**src/rtl/cpu_pkg.sv**
```systemverilog
// Shared MIPS decode constants and ID-stage FSM state type.
// Source-use decode helpers are shared by the hazard logic.
package cpu_pkg;

   localparam logic [5:0] OP_RTYPE = 6'h00;
   localparam logic [5:0] OP_J     = 6'h02;
   localparam logic [5:0] OP_JAL   = 6'h03;
   localparam logic [5:0] OP_BEQ   = 6'h04;
   localparam logic [5:0] OP_BNE   = 6'h05;
   localparam logic [5:0] OP_LUI   = 6'h0F;
   localparam logic [5:0] OP_SB    = 6'h28;
   localparam logic [5:0] OP_SH    = 6'h29;
   localparam logic [5:0] OP_SW    = 6'h2B;

   localparam int RS_LSB = 21;
   localparam int RT_LSB = 16;

   typedef enum logic {
      RUN   = 1'b0,
      STALL = 1'b1
   } id_state_t;

   function automatic logic uses_rs(input logic [5:0] op);
      return !(op == OP_J || op == OP_JAL || op == OP_LUI);
   endfunction

   function automatic logic uses_rt(input logic [5:0] op);
      return (op == OP_RTYPE || op == OP_BEQ || op == OP_BNE ||
              op == OP_SB    || op == OP_SH  || op == OP_SW);
   endfunction

endpackage

```
**src/rtl/decode_operand_stage_if.sv**
```systemverilog
// Fetch->ID and ID->EX valid/ready handshake bundle.
// master drives the stage inputs, slave is the decode stage itself.
interface decode_operand_stage_if #(parameter int DATA_W = 32);

   logic              in_valid;
   logic              in_ready;
   logic [DATA_W-1:0] in_instr;
   logic [DATA_W-1:0] in_pc;
   logic              out_valid;
   logic              out_ready;
   logic [DATA_W-1:0] out_pc;
   logic [DATA_W-1:0] out_instr;
   logic [DATA_W-1:0] out_rs_val;
   logic [DATA_W-1:0] out_rt_val;

   modport master (
      output in_valid, in_instr, in_pc, out_ready,
      input  in_ready, out_valid, out_pc, out_instr, out_rs_val, out_rt_val
   );

   modport slave (
      input  in_valid, in_instr, in_pc, out_ready,
      output in_ready, out_valid, out_pc, out_instr, out_rs_val, out_rt_val
   );

endinterface

```
**src/rtl/operand_bypass_mux.sv**
```systemverilog
// Resolves one source operand: $0, then EX bypass, then WB bypass, then RF data.
// Purely combinational; a load in EX never bypasses because its data is not ready.
module operand_bypass_mux #(
   parameter int DATA_W = 32,
   parameter int ADDR_W = 5
) (
   input  logic [ADDR_W-1:0] idx,
   input  logic [DATA_W-1:0] rf_rd,
   input  logic              ex_we,
   input  logic [ADDR_W-1:0] ex_wa,
   input  logic [DATA_W-1:0] ex_wd,
   input  logic              ex_is_load,
   input  logic              wb_we,
   input  logic [ADDR_W-1:0] wb_wa,
   input  logic [DATA_W-1:0] wb_wd,
   output logic [DATA_W-1:0] val
);

   always_comb begin
      val = rf_rd;
      if (idx == '0)
         val = '0;
      else if (ex_we && !ex_is_load && ex_wa == idx)
         val = ex_wd;
      else if (wb_we && wb_wa == idx)
         val = wb_wd;
   end

endmodule

```
**src/rtl/decode_operand_stage.sv**
```systemverilog
// MIPS ID stage: operand bypass, load-use stall, ID/EX register. Stall counter under ID_STALL_COUNT_EN.
// Latency 1 cycle accept->out_valid; one bubble per load-use hazard.
// Backpressure: holds everything while out_valid & !out_ready; flush kills held and incoming instr.
module decode_operand_stage
   import cpu_pkg::*;
#(
   parameter int DATA_W = 32,
   parameter int ADDR_W = 5
) (
   input  logic                    clk,
   input  logic                    rst_n,
   decode_operand_stage_if.slave   pipe,
   output logic [ADDR_W-1:0]       rf_ra1,
   output logic [ADDR_W-1:0]       rf_ra2,
   input  logic [DATA_W-1:0]       rf_rd1,
   input  logic [DATA_W-1:0]       rf_rd2,
   input  logic                    ex_we,
   input  logic [ADDR_W-1:0]       ex_wa,
   input  logic [DATA_W-1:0]       ex_wd,
   input  logic                    ex_is_load,
   input  logic                    wb_we,
   input  logic [ADDR_W-1:0]       wb_wa,
   input  logic [DATA_W-1:0]       wb_wd,
   input  logic                    flush,
   output logic [31:0]             stall_count
);

   logic [5:0]        opcode;
   logic [ADDR_W-1:0] rs, rt;
   logic [DATA_W-1:0] rs_val, rt_val;
   logic              hazard, advance, accept;
   id_state_t         state;

   assign opcode = pipe.in_instr[DATA_W-1 -: 6];
   assign rs     = pipe.in_instr[RS_LSB +: ADDR_W];
   assign rt     = pipe.in_instr[RT_LSB +: ADDR_W];
   assign rf_ra1 = rs;
   assign rf_ra2 = rt;

   operand_bypass_mux #(.DATA_W(DATA_W), .ADDR_W(ADDR_W)) u_rs_mux (
      .idx(rs), .rf_rd(rf_rd1),
      .ex_we(ex_we), .ex_wa(ex_wa), .ex_wd(ex_wd), .ex_is_load(ex_is_load),
      .wb_we(wb_we), .wb_wa(wb_wa), .wb_wd(wb_wd), .val(rs_val)
   );

   operand_bypass_mux #(.DATA_W(DATA_W), .ADDR_W(ADDR_W)) u_rt_mux (
      .idx(rt), .rf_rd(rf_rd2),
      .ex_we(ex_we), .ex_wa(ex_wa), .ex_wd(ex_wd), .ex_is_load(ex_is_load),
      .wb_we(wb_we), .wb_wa(wb_wa), .wb_wd(wb_wd), .val(rt_val)
   );

   assign hazard  = pipe.in_valid && ex_we && ex_is_load && (ex_wa != '0) &&
                    ((uses_rs(opcode) && ex_wa == rs) || (uses_rt(opcode) && ex_wa == rt));
   assign advance = !pipe.out_valid || pipe.out_ready;
   assign pipe.in_ready = advance && !hazard && !flush;
   assign accept  = pipe.in_valid && pipe.in_ready;

   always_ff @(posedge clk or negedge rst_n) begin
      if (!rst_n) begin
         state           <= RUN;
         pipe.out_valid  <= 1'b0;
         pipe.out_pc     <= '0;
         pipe.out_instr  <= '0;
         pipe.out_rs_val <= '0;
         pipe.out_rt_val <= '0;
`ifdef ID_STALL_COUNT_EN
         stall_count     <= '0;
`endif
      end else begin
         if (flush) begin
            state          <= RUN;
            pipe.out_valid <= 1'b0;
         end else if (advance) begin
            pipe.out_valid <= accept;
            case (state)
               RUN:     if (hazard) state <= STALL;
               // the load's data now comes via WB; a fresh load in EX re-stalls
               STALL:   state <= hazard ? STALL : RUN;
               default: state <= RUN;
            endcase
`ifdef ID_STALL_COUNT_EN
            if (hazard) stall_count <= stall_count + 32'd1;
`endif
         end
         if (accept) begin
            pipe.out_pc     <= pipe.in_pc;
            pipe.out_instr  <= pipe.in_instr;
            pipe.out_rs_val <= rs_val;
            pipe.out_rt_val <= rt_val;
         end
      end
   end

`ifndef ID_STALL_COUNT_EN
   assign stall_count = 32'd0;
`endif

endmodule

```
**src/flat_wrapper.sv**
```systemverilog
// flat-port wrapper written by rule: the top's interface ports become plain ports
module decode_operand_stage_flat import cpu_pkg::*;
#(
   parameter int DATA_W = 32,
   parameter int ADDR_W = 5
)
  (clk, rst_n, rf_ra1, rf_ra2, rf_rd1, rf_rd2, ex_we, ex_wa, ex_wd, ex_is_load, wb_we, wb_wa, wb_wd, flush, stall_count, pipe_in_valid, pipe_in_instr, pipe_in_pc, pipe_out_ready, pipe_in_ready, pipe_out_valid, pipe_out_pc, pipe_out_instr, pipe_out_rs_val, pipe_out_rt_val);
  decode_operand_stage_if #(.DATA_W(DATA_W)) pipe_i ();
  input  logic clk;
  input  logic rst_n;
  output logic [ADDR_W-1:0] rf_ra1;
  output logic [ADDR_W-1:0] rf_ra2;
  input  logic [DATA_W-1:0] rf_rd1;
  input  logic [DATA_W-1:0] rf_rd2;
  input  logic ex_we;
  input  logic [ADDR_W-1:0] ex_wa;
  input  logic [DATA_W-1:0] ex_wd;
  input  logic ex_is_load;
  input  logic wb_we;
  input  logic [ADDR_W-1:0] wb_wa;
  input  logic [DATA_W-1:0] wb_wd;
  input  logic flush;
  output logic [31:0] stall_count;
  input wire logic [$bits(pipe_i.in_valid)-1:0] pipe_in_valid;
  input wire logic [$bits(pipe_i.in_instr)-1:0] pipe_in_instr;
  input wire logic [$bits(pipe_i.in_pc)-1:0] pipe_in_pc;
  input wire logic [$bits(pipe_i.out_ready)-1:0] pipe_out_ready;
  output wire logic [$bits(pipe_i.in_ready)-1:0] pipe_in_ready;
  output wire logic [$bits(pipe_i.out_valid)-1:0] pipe_out_valid;
  output wire logic [$bits(pipe_i.out_pc)-1:0] pipe_out_pc;
  output wire logic [$bits(pipe_i.out_instr)-1:0] pipe_out_instr;
  output wire logic [$bits(pipe_i.out_rs_val)-1:0] pipe_out_rs_val;
  output wire logic [$bits(pipe_i.out_rt_val)-1:0] pipe_out_rt_val;
  assign pipe_i.in_valid = pipe_in_valid;
  assign pipe_i.in_instr = pipe_in_instr;
  assign pipe_i.in_pc = pipe_in_pc;
  assign pipe_i.out_ready = pipe_out_ready;
  assign pipe_in_ready = pipe_i.in_ready;
  assign pipe_out_valid = pipe_i.out_valid;
  assign pipe_out_pc = pipe_i.out_pc;
  assign pipe_out_instr = pipe_i.out_instr;
  assign pipe_out_rs_val = pipe_i.out_rs_val;
  assign pipe_out_rt_val = pipe_i.out_rt_val;
  decode_operand_stage #(.DATA_W(DATA_W), .ADDR_W(ADDR_W)) u_core (.clk(clk), .rst_n(rst_n), .pipe(pipe_i), .rf_ra1(rf_ra1), .rf_ra2(rf_ra2), .rf_rd1(rf_rd1), .rf_rd2(rf_rd2), .ex_we(ex_we), .ex_wa(ex_wa), .ex_wd(ex_wd), .ex_is_load(ex_is_load), .wb_we(wb_we), .wb_wa(wb_wa), .wb_wd(wb_wd), .flush(flush), .stall_count(stall_count));
endmodule
```
**config.mk**
```make
export PLATFORM = asap7
export DESIGN_NAME = decode_operand_stage_flat
export DESIGN_NICKNAME = d
export VERILOG_FILES = /design/src/rtl/cpu_pkg.sv /design/src/rtl/decode_operand_stage_if.sv /design/src/rtl/operand_bypass_mux.sv /design/src/rtl/decode_operand_stage.sv /design/src/flat_wrapper.sv
export SDC_FILE = /design/constraint.sdc
export NUM_CORES = 1
export LEC_CHECK = 0
export BUFFER_PORTS_ARGS = -buffer_cell BUFx2_ASAP7_75t_R
export CAP_MARGIN = 0
export CELL_PAD_IN_SITES_DETAIL_PLACEMENT = 1
export CELL_PAD_IN_SITES_GLOBAL_PLACEMENT = 2
export CORE_ASPECT_RATIO = 0.9
export CORE_MARGIN = 0.5
export CORE_UTILIZATION = 36
export CORNER = TC
export DETAILED_ROUTE_END_ITERATION = 8
export PLACE_DENSITY_LB_ADDON = 0.1
export SYNTH_ARGS = -nofsm -noshare
export SYNTH_HDL_FRONTEND = slang
export SYNTH_SLANG_ARGS = --single-unit
```
**constraint.sdc**
```tcl
# times in ps, capacitances in fF
create_clock -name clk -period 1170 [get_ports clk]
set_clock_uncertainty 5 [all_clocks]
set_input_delay 292.5 -clock clk [delete_from_list [all_inputs] [get_ports clk]]
set_output_delay 292.5 -clock clk [all_outputs]
set_load 5 [all_outputs]
```
======== Yosys cells after proc, flatten, opt, wreduce, memory -nomap -nowiden ========
Cells that the tools add are included.
storage, ports and cells
  register bits after elaboration ......... 129
  input bits .............................. 210
cells by class
  equal/unequal tests ..................... 12
  multiplexer cells ....................... 8
  reduce and logical (&&, ||, !) cells .... 33
operator list
  operator                                       number
  2-to-1 mux 32 bit                              6
  == test 5 bit                                  4
  == test 6 bit, second input constant           3
  logical AND 1 bit                              14
  == test 6 x 2 -> 1 bit, second input constant  2
  == test 6 x 3 -> 1 bit, second input constant  2
  logical NOT 5 bit                              2
  logical OR 1 bit                               9
  == test 6 x 4 -> 1 bit, second input constant  1
  logical NOT 6 bit                              1
  logical NOT 1 bit                              5
  nonzero test 5 bit                             1
  2-to-1 mux 1 bit                               2
  nonzero test 2 bit                             1

======== Depth between registers and ports, before layout ========
Gate-level depths: netlist of run 1.
  depth after elaboration ................. 15
  depth in mapped cells ................... 8
  depth with buffers taken out ............ 5

======== Cells and area by module ========
From an unflattened synthesis of run 1, not the netlist that was laid out.
second synthesis, totals
  cells, all modules ...................... 996
  area total of the unflattened synthesis .. 142.665 um2
modules (own cells, without submodules)
  module                instances  cells each  area each (um2)
  decode_operand_stage  1          638         90.119
  operand_bypass_mux    2          179         26.273

======== Worst setup path after synthesis of run 1 ========
Ideal clock, no wire load.
  path kind ............................... input to output
  start point ............................. in ex_wa[4]
  end point ............................... out pipe_in_ready
  data arrival time ....................... 539.2 ps
  slack ................................... 333.2 ps
  stages on the path ...................... 7
  path through ............................ OR5x1 > AND3x1 > OA211x2 > BUFx2 > BUFx2 > OR4x1 > INVx1
on the way
  longest elaborated chain between the ends .. 7
RTL lines
  what                               line                        source
  start: declaration                 flat_wrapper.sv:16          input logic [ADDR_W-1:0] ex_wa;
  == test 5 bit                      decode_operand_stage.sv:53  ((uses_rs(opcode) && ex_wa == rs) || (uses_rt(opcode) && ex_wa == rt));
  logical AND 1 bit                  decode_operand_stage.sv:53
  logical OR 1 bit                   decode_operand_stage.sv:53
  logical AND 1 bit *                decode_operand_stage.sv:52  assign hazard = pipe.in_valid && ex_we && ex_is_load && (ex_wa != '0) &&
  logical NOT 1 bit *                decode_operand_stage.sv:55  assign pipe.in_ready = advance && !hazard && !flush;
  logical AND 1 bit * (2 in series)  decode_operand_stage.sv:55
  end: declaration                   flat_wrapper.sv:28          output wire logic [$bits(pipe_i.in_ready)-1:0] pipe_in_ready;
Mark *: on every way between the ends. The rest lies on a longest branch, timed or not.

======== Final worst setup path of run 1 ========
  start point ............................. in ex_wa[0]
  end point ............................... out pipe_in_ready
Same word-level chain as after synthesis.

==> results of run 1 <==
[state kept, by name, indices dropped and copies added, names as in the netlist]
signal / cells
u_core.pipe.out_instr: 32
u_core.pipe.out_pc: 32
u_core.pipe.out_rs_val: 32
u_core.pipe.out_rt_val: 32
u_core.pipe.out_valid: 1
[report_power, final]
group / switching (mW) / leakage, nW / internal (mW)
Sequential: 0.00635 / 23.0 / 0.139
Combinational: 0.106 / 92.9 / 0.0786
Clock: 0.0526 / 8.18 / 0.0961
[placed cells by master, fill, tap and decap left out, drive strengths merged, types with 2 or more instances in the layout]
master,instances
XNOR2,10
OA211,4
AND2,68
AO21,2
AND3,4
NOR3,3
OR5,4
AND4,32
AO211,32
TIELO,32
INV,147
OA21,96
OR3,33
BUF,396
DFFASRHQN,129
TIEHI,129
AO221,32
NOR2,3
AO31,64
OA31,64
OR4,67
XOR2,6
NAND2,4
[worst paths after layout]
kind,startpoint,depth (start not counted),to
setup / recovery,ex_wa[0],7,pipe_in_ready
hold / removal,u_core.pipe.out_pc[23]$_DFFE_PN0P_,2,u_core.pipe.out_pc[23]$_DFFE_PN0P_
setup reg to reg,u_core.pipe.out_valid$_DFFE_PN0P_,6,u_core.pipe.out_pc[15]$_DFFE_PN0P_
hold reg to reg,u_core.pipe.out_pc[23]$_DFFE_PN0P_,2,u_core.pipe.out_pc[23]$_DFFE_PN0P_
max in group asynchronous,rst_n,2,u_core.pipe.out_pc[23]$_DFFE_PN0P_
min in group asynchronous,rst_n,1,u_core.pipe.out_instr[8]$_DFFE_PN0P_
[metal layers]
layer  track usage  vias up
M7               0        -
M6               0        0
M5          0.0372        4
M4          0.0452      243
M3           0.213      763
M2           0.288     6509
M1               -     4018
[critical path: stages]
cell	delay [ps]
BUFx2	20
OR5x1	56
AND3x1	21
OA211x2	93
OR4x1	57
INVx1	13
BUFx2	29
[Yosys cell counts]
master       number
AND2x2           68
AND3x1            4
AND4x1           32
AND5x1            1
AO211x2          32
AO21x1            2
AO221x1          32
AO222x2           1
AO22x1            1
AO31x2           64
AOI211x1          1
AOI21x1           1
BUFx2           126
BUFx3            11
BUFx4f            5
DFFASRHQNx1     129
INVx1           146
NAND2x1           4
NAND3x1           1
NOR2x1            3
NOR3x1            3
OA211x2           4
OA21x2           96
OA222x2           1
OA31x2           64
OAI21x1           1
OR3x1            33
OR4x1            67
OR5x1             4
TIEHIx1           1
TIELOx1           1
XNOR2x2          10
XOR2x2            6
[stage by stage]
step           hold slack (ps)   util  cell area (um2)  instances
3_3_place_gp              67.0  0.435              169       1472
5_1_grt                   68.8  0.454              177       1507
3_5_place_dp              66.9  0.435              169       1472
2_1_floorplan             73.9      -              149       1114
4_1_cts                   67.3  0.450              175       1503
6_report                  66.8  0.454              177       1507
[cell type report]
class	instances	area (um2)
clock buffers	30	5.60
clock inverters	1	0.0729
fillers	2499	213
inverters	146	6.39
multi-input cells	536	76.1
flip-flops and latches	129	48.9
well taps	138	4.02
tie cells	161	7.04
repair buffers	366	28.6
[kinds of logic after synthesis]
kind of cell / count (synthesis) / share of synthesized area
other: 2 / 0.000615
AOI/OAI and AO/OA: 300 / 0.368
and+or+nand+nor: 220 / 0.149
buffers and inverters: 288 / 0.120
DFF: 129 / 0.344
xor gates and xnor gates: 16 / 0.0180
==> flow_metrics.env, run 1 <==
export IMPL_synth_distinct_cells=33
export IMPL_post_route_period_util=0.753
export IMPL_routed_wl_um=4400
export IMPL_drtAntennaViolNets=0
export IMPL_rsz0062_at_grt="false"
export IMPL_dpl_worst_slack_ps=289
export IMPL_cp_max_fo=36
export IMPL_slew_limit_headroom=0.200
export IMPL_cts_buffers=17
export IMPL_outcome="completed"
export IMPL_max_cap_violations=0
export IMPL_hold_violations=0
export IMPL_setup_ws_ps=288
export IMPL_rows=69
export IMPL_fp_dieW_um=21.9
export IMPL_synth_area_um2=142
export IMPL_p_leak_nw=124
export IMPL_initial_core_util=0.365
export IMPL_yosysWarningCount=1
export IMPL_gp_congestion=0.557
export IMPL_grt_pass1_vias=10742
export IMPL_yosysTopAreaCell="DFFASRHQNx1"
export IMPL_wl_m2_um=1840
export IMPL_drc=0
export IMPL_clock_latency_ps=85
export IMPL_tns_ps=0
export IMPL_clkTransAtPathRegs_ps=14
export IMPL_synth_top_area_share=0.344
export IMPL_grt_usage=0.118
export IMPL_ios=382
export IMPL_synthTopCellsByArea="DFFASRHQNx1 34%, AO31x2 11%, OA31x2 9.8%"
export IMPL_power_mw=0.479
export IMPL_wl_m3_um=1930
export IMPL_overflow=0
export IMPL_htreeDepth=4
export IMPL_area_growth_pct=24.3
export IMPL_cts_root_buf="BUFx4"
export IMPL_crit_type="input pin to output port"
export IMPL_post_cts_setup_buffers=0
export IMPL_port_buffers=349
export IMPL_drv_slew=0
export IMPL_tritoncts="done"
export IMPL_drt_iter0_markers=242
export IMPL_wl_m4_um=409
export IMPL_max_freq_mhz=1130
export IMPL_syn_area_per_cell_um2=0.149
export IMPL_cts_repair_resized=0
export IMPL_viasPerCell=7.66
export IMPL_nets=1567
export IMPL_seq_area_frac_synth=0.344
export IMPL_vias=11537
export IMPL_dr_pass1_iters=4
export IMPL_ys_ff_latch=129
export IMPL_finalSetupViolCount=0
export IMPL_vdd_drop_max_mv=1.14
export IMPL_layout_drive_gt1_share=0.543
export IMPL_period_minus_slack_ps=882
export IMPL_clk_path_buf_depth=2
export IMPL_clkSinkCount=129
export IMPL_min_delay_path_class="flip-flop to flip-flop"
export IMPL_grt_start_max_net_pins=130
export IMPL_wl_per_cell_um=2.92
export IMPL_synthCells=955
export IMPL_power_density_nw_per_um2=2710
export IMPL_tightest_slew_ps=256
export IMPL_critical_path_required_ps=873
export IMPL_cts_hold_fix_buffers=0
export IMPL_arrival_ps=584
export IMPL_worst_r2r_setup_slack_ps=712
export IMPL_dieArea_um2=436
export IMPL_coreArea_um2=389
export IMPL_n_antenna_cell=0
export IMPL_die_y_um=19.9
export IMPL_grt_pass1_wl_um=6250
export IMPL_post_dp_hpwl_um=2870
export IMPL_start_kind="input pin"
export IMPL_end_kind="output port"
Power figures use the tool's default switching activity.
==> run 2, diff against run 1 <==
--- a/config.mk
+++ b/config.mk
@@ -11,7 +11,7 @@
 export CELL_PAD_IN_SITES_GLOBAL_PLACEMENT = 2
 export CORE_ASPECT_RATIO = 0.9
 export CORE_MARGIN = 0.5
-export CORE_UTILIZATION = 36
+export CORE_UTILIZATION = 34
 export CORNER = TC
 export DETAILED_ROUTE_END_ITERATION = 8
 export PLACE_DENSITY_LB_ADDON = 0.1
==> constraint.sdc (replaced) <==
# times in ps, capacitances in fF
create_clock -name clk -period 850 [get_ports clk]
set_clock_uncertainty 5 [all_clocks]
set_input_delay 212.5 -clock clk [delete_from_list [all_inputs] [get_ports clk]]
set_output_delay 212.5 -clock clk [all_outputs]
set_load 5 [all_outputs]
==> run 2 against run 1 <==
  * Sequential share of layout area shrank 0.11 points
  * Via count shrank 0.62%
  * Setup slack worse by 88 ps
  * First-iteration DRC count fell by 41%
  * Core utilization is 2.3 points lower
  * Wire length rose by 2.8%
  * Final area grew 0.40%
  * Total power is 49% higher
  * Flip-flop and latch count unchanged
  * Critical path type unchanged
  * Critical endpoint unchanged
  * Largest cell class unchanged
  * Largest power group is now clock
==> flow_metrics.env, run 2 (synthesis gave the netlist of run 1 again) <==
export IMPL_nets=1565
export IMPL_crit_type="input pin to output port"
export IMPL_cp_max_fo=3
export IMPL_period_minus_slack_ps=650
export IMPL_cp_top_family="simple AND/OR/NAND/NOR gates"
export IMPL_tightest_slew_ps=312
export IMPL_drc=0
export IMPL_use_m4=0.0512
export IMPL_power_density_nw_per_um2=4030
export IMPL_overflow=0
export IMPL_routed_wl_um=4530
export IMPL_rsz0062_at_grt="false"
export IMPL_hold_violations=0
export IMPL_max_cap_violations=0
export IMPL_outcome="completed"
export IMPL_drtAntennaViolNets=0
export IMPL_clock_latency_ps=78
export IMPL_grt_pass1_vias=10825
export IMPL_vias=11465
export IMPL_slew_limit_headroom=0.0263
export IMPL_crit_chain="BUFx2 > OR5x1 > AND3x1 > OA211x2 > OR4x1 > INVx1 > BUFx2"
export IMPL_power_mw=0.715
export IMPL_slowest_delay_ps=57
export IMPL_worst_r2r_setup_slack_ps=478
export IMPL_clk_path_buf_depth=2
export IMPL_fp_dieW_um=22.6
export IMPL_vdd_drop_max_mv=1.98
export IMPL_start_kind="input pin"
export IMPL_port_buffers=349
export IMPL_cts_root_buf="BUFx8"
export IMPL_finalSetupViolCount=0
export IMPL_grt_pass1_wl_um=6480
export IMPL_critical_path_required_ps=633
export IMPL_post_dp_hpwl_um=2970
export IMPL_wl_per_cell_um=3.00
export IMPL_cp_num_buf_inv=3
export IMPL_clkSinkCount=129
export IMPL_grt_busiest_layer="M2"
export IMPL_viasPerCell=7.60
export IMPL_final_cell_mix="350 x BUFx2, 146 x INVx1, 129 x DFFASRHQNx1, 129 x TIEHIx1, 96 x OA21x2"
export IMPL_use_m2=0.274
export IMPL_grt_usage=0.117
export IMPL_ios=382
export IMPL_max_freq_mhz=1540
export IMPL_die_y_um=20.4
export IMPL_arrival_ps=432
export IMPL_cp_slowest_cell="OR5x1"
export IMPL_layout_drive_gt1_share=0.542
export IMPL_area_growth_pct=24.8
export IMPL_post_route_period_util=0.764
export IMPL_tns_ps=0
export IMPL_post_cts_setup_buffers=0
export IMPL_gp_congestion=0.561
export IMPL_coreArea_um2=412
export IMPL_drt_iter0_markers=143
export IMPL_tritoncts="done"
export IMPL_min_delay_path_class="flip-flop to flip-flop"
export IMPL_dr_pass1_iters=4
export IMPL_dieArea_um2=460
export IMPL_rows=71
export IMPL_drv_slew=0
export IMPL_cts_repair_resized=0
export IMPL_m3_usage=0.212
export IMPL_cts_hold_fix_buffers=0
export IMPL_htreeDepth=4
export IMPL_path_common_cell="BUFx2"
export IMPL_clkTransAtPathRegs_ps=12
export IMPL_p_leak_nw=124
export IMPL_initial_core_util=0.345
export IMPL_final_common_cell="BUFx2"
export IMPL_grt_start_max_net_pins=129
export IMPL_end_kind="output port"
export IMPL_cts_buffers=17
export IMPL_n_antenna_cell=0
-- run 2: changes by cell type in the layout (fill, tap and decap cells not counted), sizes merged --
cell	previous run	this run
BUF	396	393
-- run 2: stage by stage --
stage / hold slack, ps / instances / utilization / worst slack (ps) / instance area [um2]
after global routing: 68.5 / 1508 / 0.431 / 195 / 177
after global placement: 67.0 / 1477 / 0.412 / 201 / 170
final: 67.0 / 1508 / 0.431 / 200 / 177
after CTS: 67.0 / 1507 / 0.430 / 201 / 177
after detailed placement: 66.9 / 1477 / 0.412 / 201 / 170
after floorplan: 73.9 / 1114 / - / 173 / 149
-- run 2: worst paths after layout --
kind | cells after the start | to | from
worst max-delay path | 7 | pipe_in_ready | ex_wa[4]
max in group asynchronous | 2 | u_core.pipe.out_rt_val[17]$_DFFE_PN0P_ | rst_n
worst min-delay path | 2 | u_core.pipe.out_pc[22]$_DFFE_PN0P_ | u_core.pipe.out_pc[22]$_DFFE_PN0P_
min in group asynchronous | 1 | u_core.pipe.out_instr[11]$_DFFE_PN0P_ | rst_n
worst max register to register | 6 | u_core.pipe.out_rt_val[5]$_DFFE_PN0P_ | u_core.pipe.out_valid$_DFFE_PN0P_
worst min register to register | 2 | u_core.pipe.out_pc[22]$_DFFE_PN0P_ | u_core.pipe.out_pc[22]$_DFFE_PN0P_
-- run 2: area by class of cell --
type / count / area [um2]
clock buffer: 29 / 7.35
clock inverter: 1 / 0.0729
fill: 2580 / 235
inverter: 146 / 6.39
multi-input combinational: 536 / 76.1
sequential: 129 / 48.9
tap: 142 / 4.14
tie: 161 / 7.04
timing repair buffer: 364 / 27.5
-- run 2: worst reg2reg max path, stage by stage, from the launching register on --
cell and delay, ps:
DFFASRHQNx1 62, NOR2x1 23, OR3x1 29, BUFx10 33, BUFx24 94, OA31x2 79, AO31x2 26
-- run 2: report_power, final --
group	internal (mW)	leakage (nW)	switching (mW)
registers	0.191	23.0	0.00872
clock network	0.179	11.4	0.0824
logic	0.107	89.9	0.146
total	0.477	124	0.237
-- run 2: layer usage --
metal  routed length, um  vias to the layer above
M5                   259                        4
M1                     -                     4013
M2                  1870                     6465
M3                  1980                      730
M7                     0                        -
M6                     0                        0
M4                   423                      253
==> run 3, diff against run 2 <==
--- a/config.mk
+++ b/config.mk
@@ -5,13 +5,14 @@
 export SDC_FILE = /design/constraint.sdc
 export NUM_CORES = 1
 export LEC_CHECK = 0
+export ABC_AREA = 1
 export BUFFER_PORTS_ARGS = -buffer_cell BUFx2_ASAP7_75t_R
 export CAP_MARGIN = 0
 export CELL_PAD_IN_SITES_DETAIL_PLACEMENT = 1
 export CELL_PAD_IN_SITES_GLOBAL_PLACEMENT = 2
 export CORE_ASPECT_RATIO = 0.9
 export CORE_MARGIN = 0.5
-export CORE_UTILIZATION = 34
+export CORE_UTILIZATION = 30
 export CORNER = TC
 export DETAILED_ROUTE_END_ITERATION = 8
 export PLACE_DENSITY_LB_ADDON = 0.1
==> constraint.sdc (replaced) <==
# times in ps, capacitances in fF
create_clock -name clk -period 550 [get_ports clk]
set_clock_uncertainty 5 [all_clocks]
set_input_delay 137.5 -clock clk [delete_from_list [all_inputs] [get_ports clk]]
set_output_delay 137.5 -clock clk [all_outputs]
set_load 5 [all_outputs]
==> run 3 against run 2 <==
  * Wire length increased by 14%
  * Synthesized area grew 18%
  * Synthesized cell count rose by 38%
  * Core utilization is 5.8 points lower
  * Critical path depth rose by 2
  * Sequential share of layout area is 3.7 points lower
  * Flip-flop and latch count did not move
  * Count of clock-buffer cells in the layout decreased by 2
  * Final cell count is 26% higher
  * First-iteration DRC count is the same
  * Setup slack got worse by 130 ps
  * Hold slack worse by 7.8 ps
  * Critical path type unchanged
  * Critical endpoint unchanged
  * Largest cell class unchanged
  * Largest power group is now combinational logic
==> flow_metrics.env, run 3 <==
export IMPL_clkSinkCount=129
export IMPL_p_comb_frac=0.392
export IMPL_min_delay_path_class="input pin to asynchronous set/reset pin"
export IMPL_power_density_nw_per_um2=5600
export IMPL_design_area_um2=205
export IMPL_initial_core_util=0.305
export IMPL_die_y_um=23.4
export IMPL_seq_area_frac_synth=0.292
export IMPL_synth_xor_xnor_area_share=0.0290
export IMPL_htreeDepth=4
export IMPL_yosysTopAreaCell="DFFASRHQNx1"
export IMPL_viasPerCell=6.72
export IMPL_grt_usage=0.104
export IMPL_post_cts_setup_buffers=0
export IMPL_synthTopCellsByArea="DFFASRHQNx1 29%, NAND3x1 19%, OAI21x1 18%"
export IMPL_final_common_cell="BUFx2"
export IMPL_cts_hold_fix_buffers=0
export IMPL_yosysMostFrequentCell="OAI21x1"
export IMPL_area_growth_pct=22.2
export IMPL_grt_pass1_wl_um=7640
export IMPL_setup_ws_ps=69.9
export IMPL_stdcell_count=1905
export IMPL_outcome="completed"
export IMPL_tightest_slew_ps=282
export IMPL_ios=382
export IMPL_p_leak_nw=137
export IMPL_timing_hold_ws_ps=59.2
export IMPL_drv_slew=0
export IMPL_drtAntennaViolNets=0
export IMPL_synthArstFlopShare=1.00
export IMPL_ys_ff_latch=129
export IMPL_start_kind="input pin"
export IMPL_cts_repair_resized=0
export IMPL_crit_type="input pin to output port"
export IMPL_layout_drive_gt1_share=0.260
export IMPL_wl_m2_um=2140
export IMPL_overflow=0
export IMPL_grt_start_max_net_pins=129
export IMPL_finalSetupViolCount=0
export IMPL_synth_simple_area_share=0.316
export IMPL_clock_latency_ps=82
export IMPL_synth_area_um2=168
export IMPL_clkTransAtPathRegs_ps=12
export IMPL_p_clk_frac=0.352
export IMPL_synth_comb_area_leader="simple AND/OR/NAND/NOR gates"
export IMPL_critical_path_required_ps=408
export IMPL_rsz0062_at_grt="false"
export IMPL_n_antenna_cell=0
export IMPL_cp_max_fo=6
export IMPL_ys_flop_type="DFFASRHQNx1"
export IMPL_fp_dieW_um=25.9
export IMPL_cts_buffers=17
export IMPL_wl_per_cell_um=2.71
export IMPL_synth_distinct_cells=27
export IMPL_drc=0
export IMPL_place_inst=1873
export IMPL_synth_top_area_share=0.292
export IMPL_routed_wl_um=5160
export IMPL_wl_m3_um=2350
export IMPL_port_buffers=349
export IMPL_synth_compound_area_frac=0.229
export IMPL_synth_common_cells="260 x OAI21x1, 240 x INVx1, 199 x NAND3x1, 139 x NAND2x1, 129 x DFFASRHQNx1"
export IMPL_arrival_ps=338
export IMPL_dpl_worst_slack_ps=69.3
export IMPL_cts_root_buf="BUFx8"
export IMPL_tns_ps=0
export IMPL_end_kind="output port"
export IMPL_slew_limit_headroom=0.118
export IMPL_period_minus_slack_ps=480
export IMPL_nets=1938
export IMPL_p_sw_frac=0.403
export IMPL_max_cap_violations=0
export IMPL_rows=82
export IMPL_grt_pass1_vias=12782
export IMPL_final_cell_mix="350 x BUFx2, 260 x OAI21x1, 237 x INVx1"
export IMPL_internal_power_mw=0.685
export IMPL_power_share_sequential=0.257
export IMPL_clk_path_buf_depth=2
export IMPL_wl_m4_um=391
export IMPL_post_route_period_util=0.873
export IMPL_vdd_drop_max_mv=1.91
export IMPL_register_area_um2=48.9
export IMPL_dr_pass1_iters=4
export IMPL_place_area_um2=198
export IMPL_hold_violations=0
export IMPL_yosysWarningCount=1
export IMPL_synthAdderAreaFrac=0
export IMPL_drt_iter0_markers=143
export IMPL_dieArea_um2=608
export IMPL_multi_input_area_um2=96.3
export IMPL_power_switching_mw=0.463
export IMPL_synthCells=1314
export IMPL_max_freq_mhz=2080
export IMPL_final_fill_count=3403
export IMPL_post_dp_hpwl_um=3700
export IMPL_gp_congestion=0.546
export IMPL_syn_area_per_cell_um2=0.128
export IMPL_coreArea_um2=550
export IMPL_vias=12800
export IMPL_tritoncts="done"
==> run 3: changes by cell type after synthesis, sizes merged, moves of 67 or more <==
cell / delta
OAI21: +259
OR4: -67
INV: +95
NAND2: +135
OA21: -93
NAND3: +198
NOR2: +79
==> run 3: logic make-up after synthesis <==
kind of cell              count (synthesis)
xor gates and xnor gates                 30
AOI/OAI and AO/OA                       330
buffers and inverters                   389
other                                     2
DFF                                     129
and+or+nand+nor                         434
==> run 3: final timing paths <==
kind	startpoint	to	slack, ps	cells past startpoint
max	pipe_in_instr[19]	pipe_in_ready	70	9
min	rst_n	u_core.pipe.out_pc[1]$_DFFE_PN0P_	59	1
max reg2reg	u_core.pipe.out_valid$_DFFE_PN0P_	u_core.pipe.out_rs_val[22]$_DFFE_PN0P_	201	6
min reg2reg	u_core.pipe.out_pc[14]$_DFFE_PN0P_	u_core.pipe.out_pc[14]$_DFFE_PN0P_	61	3
max in group asynchronous	rst_n	u_core.pipe.out_instr[30]$_DFFE_PN0P_	315	2
min in group clk	u_core.pipe.out_pc[14]$_DFFE_PN0P_	u_core.pipe.out_pc[14]$_DFFE_PN0P_	61	3
==> run 3: power groups by stage <==
| stage | Clock [mW] | Combinational (mW) | Sequential (mW) |
|---|---|---|---|
| 4_1_cts | 0.411 | 0.456 | 0.295 |
| 2_1_floorplan | 0 | 0.336 | 0.298 |
| 3_3_place_gp | 0 | 0.453 | 0.299 |
| 6_report | 0.403 | 0.449 | 0.295 |
| 3_5_place_dp | 0 | 0.454 | 0.299 |
| 5_1_grt | 0.423 | 0.473 | 0.297 |
==> run 3: metrics by stage <==
| step | power (mW) | util |
|---|---|---|
| 2_1_floorplan | 0.634 | - |
| 3_3_place_gp | 0.752 | 0.359 |
| 3_5_place_dp | 0.753 | 0.359 |
| 4_1_cts | 1.16 | 0.373 |
| 5_1_grt | 1.19 | 0.373 |
| 6_report | 1.15 | 0.373 |
==> run 3: layout make-up <==
type,instances,area share
repair buffers,384,0.147
flip-flops and latches,129,0.238
tie cells,161,0.0343
inverters,241,0.0518
multi-input cells,794,0.470
clock inverters,5,0.00213
well taps,164,0.0233
clock buffers,27,0.0336
==> run 3: critical path: stages <==
cell and delay (ps):
BUFx2 27, XOR2x1 28, NOR2x1 22, INVx2 16, NOR2x1 16, NAND2x1 15, NAND2x1 11, AOI21x1 23
BUFx2 37
==> run 3: routing by layer <==
metal | share of wire | global-route usage
M2 | 0.41 | 0.240
M3 | 0.45 | 0.195
M4 | 0.076 | 0.0396
M5 | 0.054 | 0.0387
M6 | 0 | 0
M7 | 0 | 0
